==> src/rtl/reg_file_pkg.sv <==
// Shared sizing constants and types for the 8x16 operand register file.
// Latency: n/a. Backpressure: n/a.
package reg_file_pkg;
    localparam int WIDTH  = 16;
    localparam int DEPTH  = 8;
    localparam int ADDR_W = 3;

    typedef logic [WIDTH-1:0]  reg_data_t;
    typedef logic [ADDR_W-1:0] reg_addr_t;
endpackage

==> src/rtl/reg_file_rd_port.sv <==
// DEPTH:1 read mux for one register file port; REG_FILE_BYPASS_EN adds write-through forwarding.
// Latency: 0 cycles (combinational). Backpressure: none.
module reg_file_rd_port
    import reg_file_pkg::*;
(
    input  reg_data_t [DEPTH-1:0] regs_i,
    input  reg_addr_t             rd_addr_i,
`ifdef REG_FILE_BYPASS_EN
    input  logic                  wr_i,
    input  reg_addr_t             wr_addr_i,
    input  reg_data_t             wr_dat_i,
`endif
    output reg_data_t             d_out_o
);

    always_comb begin
        d_out_o = regs_i[rd_addr_i];
`ifdef REG_FILE_BYPASS_EN
        // Forward the in-flight write so decode sees it in the same cycle.
        if (wr_i && (rd_addr_i == wr_addr_i)) begin
            d_out_o = wr_dat_i;
        end
`endif
    end

endmodule

==> src/rtl/reg_file.sv <==
// 8x16 register file, two combinational read ports, one synchronous write port (optional REG_FILE_BYPASS_EN).
// Latency: write 1 cycle, read 0 cycles. Backpressure: none; a write occurs every cycle wr is high.
module reg_file
    import reg_file_pkg::*;
(
    input  logic              clk,
    input  logic              reset,
    input  logic              wr,
    input  logic [ADDR_W-1:0] rd_addr_a,
    input  logic [ADDR_W-1:0] rd_addr_b,
    input  logic [ADDR_W-1:0] wr_addr,
    input  logic [WIDTH-1:0]  d_in,
    output logic [WIDTH-1:0]  d_out_a,
    output logic [WIDTH-1:0]  d_out_b
);

    reg_data_t [DEPTH-1:0] regs_q;
    reg_data_t [DEPTH-1:0] regs_d;

    always_comb begin
        regs_d = regs_q;
        if (wr) begin
            regs_d[wr_addr] = d_in;
        end
    end

    // reset is active-low; asserting it clears every register without a clock.
    always_ff @(posedge clk or negedge reset) begin
        if (!reset) begin
            regs_q <= '0;
        end else begin
            regs_q <= regs_d;
        end
    end

    reg_file_rd_port u_rd_port_a (
        .regs_i    (regs_q),
        .rd_addr_i (rd_addr_a),
`ifdef REG_FILE_BYPASS_EN
        .wr_i      (wr),
        .wr_addr_i (wr_addr),
        .wr_dat_i  (d_in),
`endif
        .d_out_o   (d_out_a)
    );

    reg_file_rd_port u_rd_port_b (
        .regs_i    (regs_q),
        .rd_addr_i (rd_addr_b),
`ifdef REG_FILE_BYPASS_EN
        .wr_i      (wr),
        .wr_addr_i (wr_addr),
        .wr_dat_i  (d_in),
`endif
        .d_out_o   (d_out_b)
    );

endmodule

==> config.mk <==
export PLATFORM = ihp-sg13g2
export DESIGN_NAME = reg_file
export DESIGN_NICKNAME = d
export VERILOG_FILES = /design/src/rtl/reg_file_pkg.sv /design/src/rtl/reg_file_rd_port.sv /design/src/rtl/reg_file.sv
export SDC_FILE = /design/constraint.sdc
export NUM_CORES = 1
export LEC_CHECK = 0
export BUFFER_PORTS_ARGS = -buffer_cell sg13g2_buf_4
export CAP_MARGIN = 20
export CORE_AREA = 18 18 209 212
export CTS_CLUSTER_SIZE = 8
export DETAILED_ROUTE_END_ITERATION = 8
export DIE_AREA = 0 0 227 230
export PLACE_DENSITY = 0.62
export SETUP_SLACK_MARGIN = 0.05
export SLEW_MARGIN = 40
export SYNTH_ARGS = -nofsm -noshare
export SYNTH_HDL_FRONTEND = slang
export SYNTH_SLANG_ARGS = --single-unit
==> constraint.sdc <==
create_clock -name clk -period 1.9 [get_ports clk]
set_input_delay 0.095 -clock clk [delete_from_list [all_inputs] [get_ports clk]]
set_output_delay 0.095 -clock clk [all_outputs]
set_load 0.02 [all_outputs]
# Word level (Yosys, flattened, before mapping)
# Cells that the tools add are included.
dict set report word_totals {
  in_bits 28
  out_inout_bits 32
  regBits 128
}
dict set report op_classes {
  reduce_logical 1
  n_lt_le_gt_ge 4
  mux 7
}
# operator count
set ops {}
lappend ops {{128-bit bitwise mux} 1}
lappend ops {{16-bit binary-select mux with 3-bit select} 2}
lappend ops {{16-bit demux with 3-bit select} 1}
lappend ops {{16-bit two-way mux} 3}
lappend ops {{3-bit by 4-bit less-than comparator with 1-bit output (second input constant)} 3}
lappend ops {{3-bit by 1-bit >= comparator with 1-bit output (second input constant)} 1}
lappend ops {{1-bit logical AND} 1}

# Logic depth before layout (Yosys ltp)
# Gate-level depths: netlist (run 1).
dict set report depth {
  depth_word 5
  ltp_mapped 5
  mapped_depth_nobuf 3
}

# By module
# Synthesis (run 1) repeated with hierarchy kept, for this count alone.
dict set report unflattened {
  cells_unflattened 398
  area_unflattened_um2 12510.3
}
# mod area_each_um2 n_inst cells_each
set modules_own_cells {}
lappend modules_own_cells {reg_file 8986.7 1 282}
lappend modules_own_cells {reg_file_rd_port 1761.8 2 58}

# Worst setup path before layout (run 1)
# OpenSTA, ideal clock, no wires.
dict set report synth_path {
  kind {in2out}
  from {input rd_addr_a[2]}
  to {output d_out_a[0]}
  n_path_buf 2
  arrival_ns 0.700
  slack_ns 1.105
  required_ns 1.805
  cell_stages 4
  cell_sequence {buf_4 > buf_8 > mux4_1 > mux2_1}
}
dict set report synth_via {
  elab_chain_cells 2
}
# element line
set synth_lines {}
lappend synth_lines {{start: declaration} reg_file.sv:9} ;# input logic [ADDR_W-1:0] rd_addr_a,
lappend synth_lines {{16-bit binary-select mux with 3-bit select} reg_file_rd_port.sv:17} ;# d_out_o = regs_i[rd_addr_i];
lappend synth_lines {{16-bit two-way mux (not written as such)} reg_file_rd_port.sv:17}
lappend synth_lines {{end: declaration} reg_file.sv:13} ;# output logic [WIDTH-1:0] d_out_a,
# Every way passes these cells. The select of a mux whose other input is x is not followed.

# Worst setup path after layout (run 1)
dict set report layout_path {
  from {input rd_addr_a[1]}
  to {output d_out_a[14]}
}
# Same word-level chain as after synthesis.

==> results of run 1 <==
-- worst max-delay path: stages --
cell and delay (ns):
buf_4 0.11, buf_1 0.24, buf_2 0.23, mux4_1 0.19, mux2_1 0.14, buf_4 0.09
-- layout make-up --
cell class | instances | area (um^2) | share of cell area
Multi-Input combinational cell | 238 | 5500 | 0.370
Sequential cell | 128 | 6270 | 0.422
Timing Repair Buffer | 138 | 1590 | 0.107
Clock buffer | 49 | 1500 | 0.101
-- how the worst max path moves through the flow --
stage,depth (start not counted),endpoint,slack (ns),from
6_report,6,d_out_a[14],0.71,rd_addr_a[1]
3_5_place_dp,5,d_out_a[6],0.70,rd_addr_a[2]
4_1_cts,5,d_out_a[6],0.69,rd_addr_a[2]
5_1_grt,6,d_out_a[14],0.64,rd_addr_a[1]
3_3_place_gp,6,d_out_a[14],0.71,rd_addr_a[1]
2_1_floorplan,4,d_out_a[0],1.11,rd_addr_a[2]
-- layer usage --
metal   GRT usage  up-vias
Metal2      0.155     1950
Metal5          0        -
Metal4          0        0
Metal3      0.111       13
Metal1          -     2043
-- kinds of logic after synthesis --
group / Yosys count
muxes: 224
and+or+nand+nor: 14
buffers and inverters: 52
DFF: 128
-- where the power goes --
part	total, mW	internal (mW)	switching [mW]
Combinational	1.45	0.929	0.526
Clock	3.49	2.49	0.999
Sequential	4.67	4.38	0.297
-- what timing repair did --
item,CTS,global route
hold buffers,16,0
gates resized for setup,0,0
hold endpoints to repair,128,0
-- cells in the mapped netlist --
cell type,number
mux2_1,144
dfrbpq_1,128
mux4_1,64
buf_8,17
buf_1,16
mux2_2,16
buf_2,12
buf_4,6
nor2_1,5
nand2b_1,2
nand2b_2,2
buf_16,1
nand2_1,1
nand2_2,1
nand3_1,1
nor2_2,1
or2_1,1
-- metrics by stage --
step	worst slack (ns)	hold slack, ns	power (mW)	utilization
3_3_place_gp	0.707	0.318	6.09	0.357
2_1_floorplan	1.11	0.192	5.59	-
3_5_place_dp	0.697	0.320	6.14	0.357
4_1_cts	0.687	0.114	9.66	0.405
6_report	0.712	0.128	9.62	0.405
5_1_grt	0.644	0.113	9.94	0.405
==> summary.txt, run 1 <==
CTS
  • Skew-Pair Late Insertion Delay: 0.36 ns
  • Root Buffer: buf_8
  • TritonCTS Sinks: between 100 and 150
  • CTS tree: done
  • H-tree levels: 5
  • Clock Path Buffers: 3
  • Setup Buffers After CTS: 0
  • TritonCTS buffer count: between 40 and 50
  • Worst-path clk slew: around 0.02 ns

Synth
  • Xor and xnor area share after synthesis: 0
  • Synthesized net count: between 400 and 500
  • Yosys warns: 1
  • Yosys top cell by area: dfrbpq_1
  • Mapped cell area: roughly 13000 um^2
  • Largest cells by area after synthesis: dfrbpq_1 50%, mux2_1 21%, mux4_1 19%
  • Synth Instances: 418
  • Syn_area_per_cell: ~30 um^2
  • Area fraction in and, or, nand and nor cells after synthesis: 0.0104
  • Synth unique cells: 17
  • Register area share after synthesis: 0.500
  • Post-synthesis compound-gate area fraction: 0
  • Largest family of logic cells by synthesized area: multiplexers
  • Synth Register Bits: approximately 130
  • Share of the synthesized area in the top cell type: 0.500
  • Mux contribution to synthesized area: 0.429

Route
  • Total number of vias: about 4000
  • Drt initial violations: around 150
  • Metal2 wire length: between 10 and 15 mm
  • Antenna Nets Post-Route: 0
  • Vias per cell: between 7 and 8
  • WL Metal3: roughly 12 mm
  • Routed WL: 24.9 mm
  • Drt wl/cell: between 40 and 50 um
  • Metal4 wire length: around 75 um
  • TritonRoute pass-1 iters: 4
  • Highest Signal Layer: Metal4
  • DRC errors left: 0

Placed design
  • GPL Wtd Cong: 0.503
  • Inst Count DP: a little under 500
  • # port buffers: approximately 60
  • Detailed Place HPWL: about 18 mm
  • Placement Cell Area: 13100 um^2

Cells and area
  • Final cell count without fillers: between 500 and 600
  • Top Registers: regs_q (128)
  • Most frequent cells in the layout: 144 x mux2_1, 128 x dfrbpq_1, 64 x mux4_1
  • Layout area overhead: 18.6%
  • Final non-filler cell area: roughly 15000 um^2
  • Net count, final: between 500 and 600
  • Max reg flops: around 130
  • Layout fillers: ~2100
  • Leading cell type in the layout, fill and taps excluded: mux2_1
  • Fraction of layout cells with a size suffix above 1: 0.246
  • Reg with most FFs: regs_q
  • Inserted Diodes: 0

STA
  • Setup Viol. Count Final: 0
  • Final min period: around 1.2 ns
  • Fmax: 0.842 GHz
  • Max-slew violation count: 0
  • RSZ-0062 raised after global routing: false
  • Final Cycle Share: 0.625
  • Least-Margin Pin Slew: around 0.37 ns
  • Slew margin rel.: 0.851
  • Max-fanout violation count: 1
  • Final hold vios: 0
  • TNS Setup: 0 ns
  • Final setup skew: 0 ns

Setup path
  • Worst reg2reg startpoint: regs_q[110]
  • CP Class: input port to primary output
  • Worst Reg-to-Reg Cells: 1
  • Critical Path RT: 1.80 ns
  • Crit. End Element: primary output
  • Worst setup SP type: input port
  • Reg2Reg Setup Slack: about 1.4 ns
  • Crit Path Max Fanout: 8
  • R2r endpoint: regs_q[110]
  • Worst Path Arrival: 1.09 ns

Floorplanning
  • Die Wd: between 200 and 250 um
  • Die height: 230 um
  • Core area: between 30000 and 40000 um^2
  • Core Rows: roughly 50
  • Tapcells inserted: 0
  • Io pins: 60
  • Starting density of the core: 0.341
  • Full die area: about 52000 um^2

Hold path
  • Hold Path Class: input port to asynchronous set/reset pin

Status
  • Status: complete, but fails checks
  • Failing checks: max-fanout violations

GRT
  • First-pass GRT wire length: around 38 mm
  • GRT Overall Usage: 0.0653
  • Vias in the first global route: roughly 4700
  • Initial antenna violation count: 0
  • Total congestion overflow: 0
  • Pin count of the biggest net entering global routing: 17

Power and ir drop
  • Lkg Pwr: 1510 nW
  • Pwr dens: 647 nW/um^2
  • Peak VDD IR: roughly 5.9 mV

Flow run
  • MaxCap Viol Count: 0
Power figures use the tool's default switching activity.
==> run 2: changes to the inputs <==
--- a/config.mk
+++ b/config.mk
@@ -11,7 +11,7 @@
 export CTS_CLUSTER_SIZE = 8
 export DETAILED_ROUTE_END_ITERATION = 8
 export DIE_AREA = 0 0 227 230
-export PLACE_DENSITY = 0.62
+export PLACE_DENSITY = 0.64
 export SETUP_SLACK_MARGIN = 0.05
 export SLEW_MARGIN = 40
 export SYNTH_ARGS = -nofsm -noshare
==> constraint.sdc (replaced) <==
create_clock -name clk -period 1 [get_ports clk]
set_input_delay 0.05 -clock clk [delete_from_list [all_inputs] [get_ports clk]]
set_output_delay 0.05 -clock clk [all_outputs]
set_load 0.02 [all_outputs]
==> run 2 against run 1 <==
Compared with the run above: flip-flop and latch count stayed put; critical path type is now register to primary output; die area unchanged; utilization increased by 2.0 points; design area is 5.0% higher; critical path depth fell by 3; first-iteration DRC count is 1.9% lower; sequential share of layout area is 1.2 points lower; the run ends with max-fanout violations, negative setup slack unresolved; worst setup slack worse by 0.78 ns; power increased by 94%; non-clock buffer count up 15; via count rose by 1.6%; largest power group unchanged; global-route usage fell by 0.13 points.
==> summary.txt, run 2 (synthesized netlist as in run 1, its figures left out) <==
STA
  • Fmax: 0.935 GHz
  • Final min period: 1.07 ns
  • Max-slew violation count: 0 (unchanged)
  • Max-fanout violation count: 1 (unchanged)
  • Final setup skew: 0 ns (unchanged)
  • Slew margin rel.: 0.899 (+0.0481)
  • Final Cycle Share: 1.07
  • Setup Viol. Count Final: 32 (+32)
  • Least-Margin Pin Slew: 0.253 ns (-0.121 ns)
  • Final hold vios: 0 (unchanged)
  • Final WS setup: -0.0700 ns (-0.782 ns)
  • RSZ-0062 raised after global routing: true
  • Hold Slack: 0.0295 ns (-0.0988 ns)

Setup path
  • Reg2Reg Setup Slack: 0.45 ns (-0.98 ns)
  • Worst Path Arrival: 1.02 ns (-0.07 ns)
  • Crit. End Element: primary output
  • Critical path destination: d_out_b[1]
  • Worst reg2reg startpoint: regs_q[63]
  • Crit Path Max Fanout: 3 (-5)
  • Worst setup SP type: register
  • Start point of the critical path: regs_q[1]
  • Worst Reg-to-Reg Cells: 3 (+2)
  • CP Class: register to primary output
  • Critical Path RT: 0.95 ns (-0.85 ns)
  • R2r endpoint: regs_q[63]

CTS
  • H-tree levels: 5 (unchanged)
  • Root Buffer: buf_8
  • TritonCTS Sinks: 128 (unchanged)
  • Worst-path clk slew: 0.03 ns (about the same)
  • Skew-Pair Late Insertion Delay: 0.37 ns (about the same)
  • Clock Path Buffers: 3 (unchanged)
  • TritonCTS buffer count: 49 (unchanged)
  • CTS tree: done

Route
  • Drt wl/cell: 43.7 um (-2.8%)
  • TritonRoute pass-1 iters: 4 (unchanged)
  • Vias per cell: 7.17 (-1.1%)
  • DRC errors left: 0 (unchanged)
  • Total number of vias: 4070 (+1.6%)
  • Drt initial violations: 151 (-1.9%)
  • Antenna Nets Post-Route: 0 (unchanged)
  • Routed WL: 24.8 mm (-0.19%)

Placed design
  • Inst Count DP: 493 (+1.0%)
  • Detailed Place HPWL: 17.6 mm (-2.4%)
  • GPL Wtd Cong: 0.510 (+1.4%)
  • # port buffers: 59 (unchanged)

Cells and area
  • Max reg flops: 128 (unchanged)
  • Inserted Diodes: 0 (unchanged)
  • Reg with most FFs: regs_q
  • Leading cell type in the layout, fill and taps excluded: mux2_1
  • Top Registers: regs_q (128)
  • Most frequent cells in the layout: 138 x mux2_1, 71 x dfrbpq_2, 64 x mux4_1, 64 x buf_4, 59 x buf_8
  • Layout area overhead: 24.5%
  • Final cell count without fillers: 568 (+2.7%)
  • Fraction of layout cells with a size suffix above 1: 0.447 (+0.201)
  • Net count, final: 598 (+2.6%)
  • Layout fillers: 2060 (-0.77%)

GRT
  • Initial antenna violation count: 0 (unchanged)
  • Pin count of the biggest net entering global routing: 17 (unchanged)
  • First-pass GRT wire length: 36.9 mm (-1.6%)
  • Total congestion overflow: 0 (unchanged)
  • GRT Overall Usage: 0.0640 (-0.00134)
  • Vias in the first global route: 4727 (+0.79%)

Floorplanning
  • Die height: 230 um (unchanged)
  • Core area: 36700 um^2 (unchanged)
  • Tapcells inserted: 0 (unchanged)
  • Full die area: 52200 um^2 (unchanged)
  • Die Wd: 227 um (unchanged)
  • Core Rows: 51 (unchanged)
  • Starting density of the core: 0.341 (unchanged)
  • Io pins: 60 (unchanged)

Power and ir drop
  • Sw Share: 0.190 (+0.000311)
  • Cell-internal power: 15.1 mW (+94%)
  • Overall power: 18.7 mW (+94%)
  • Peak VDD IR: 13.8 mV (+130%)
  • Psw: 3.54 mW (+94%)
  • Pwr dens: 1200 nW/um^2 (+85%)
  • Flop pwr share: 0.484 (-0.002)
  • Clock Power Share: 0.358 (-0.005)
  • Lkg Pwr: 1480 nW (-2.0%)
  • Comb power frac: 0.158 (+0.007)

Hold path
  • Hold Path Class: input port to register

Status
  • Status: complete, but fails checks
  • Failing checks: max-fanout violations, negative setup slack

Flow run
  • MaxCap Viol Count: 0 (unchanged)
-- run 2: cell types whose count changed in the layout (fill, tap and decap cells not counted) --
cell	delta
buf_1	-27
buf_2	+10
buf_4	+5
buf_8	+26
dfrbpq_1	-71
dfrbpq_2	+71
dlygate4sd3_1	+1
mux2_1	-6
mux2_2	+6
-- run 2: what timing repair did --
action | 4_1_cts | 5_1_grt
setup buffers | 4 | 5
endpoints found under the hold margin | 131 | 0
endpoints found under the setup margin | 32 | 32
resized for setup | 50 | 32
hold buffers | 17 | 0
-- run 2: worst max-delay path, cell delays in order, from the launching register on --
cell      delay [ns]
dfrbpq_1        0.19
mux4_1          0.20
mux2_2          0.16
buf_4           0.10
-- run 2: area by class of cell --
| cell class | instances | area, um^2 | area share |
|---|---|---|---|
| multi-input combinational | 238 | 5510 | 0.353 |
| sequential | 128 | 6400 | 0.410 |
| timing repair buffer | 153 | 2190 | 0.140 |
| clock buffer | 49 | 1500 | 0.0964 |
-- run 2: power groups by stage --
stage | clock network [mW] | logic [mW] | registers (mW)
floorplan | 0 | 1.92 | 8.70
finish | 6.68 | 2.95 | 9.02
detailed placement | 0 | 2.82 | 8.92
global placement | 0 | 2.79 | 8.86
global route | 6.95 | 3.15 | 9.11
CTS | 6.69 | 2.96 | 8.95
-- run 2: worst min-delay path by stage --
stage / from / end / slack (ns) / depth (start not counted)
after floorplan: reset / regs_q[0] / 0.15 / 0
after global placement: d_in[2] / regs_q[34] / 0.27 / 2
after detailed placement: d_in[5] / regs_q[69] / 0.27 / 2
after CTS: wr / regs_q[20] / 0.02 / 4
after global routing: wr / regs_q[20] / 0.05 / 4
final: wr / regs_q[20] / 0.03 / 4
-- run 2: per-layer routing --
metal   vias to the layer above  wire (um)  track usage
Metal5                        -          0            0
Metal2                     1958      12900        0.148
Metal1                     2078          -            -
Metal4                        0        225            0
Metal3                       34      11700        0.111
-- run 2: per-stage QoR --
| stage | setup slack (ns) | utilization | cell area, um^2 | setup TNS [ns] |
|---|---|---|---|---|
| floorplan | 0.292 | - | 12500 | 0 |
| global placement | 0.0810 | 0.369 | 13600 | 0 |
| detailed placement | 0.0868 | 0.369 | 13600 | 0 |
| CTS | -0.0897 | 0.422 | 15500 | -1.67 |
| global route | -0.125 | 0.425 | 15600 | -2.71 |
| finish | -0.0700 | 0.425 | 15600 | -0.856 |
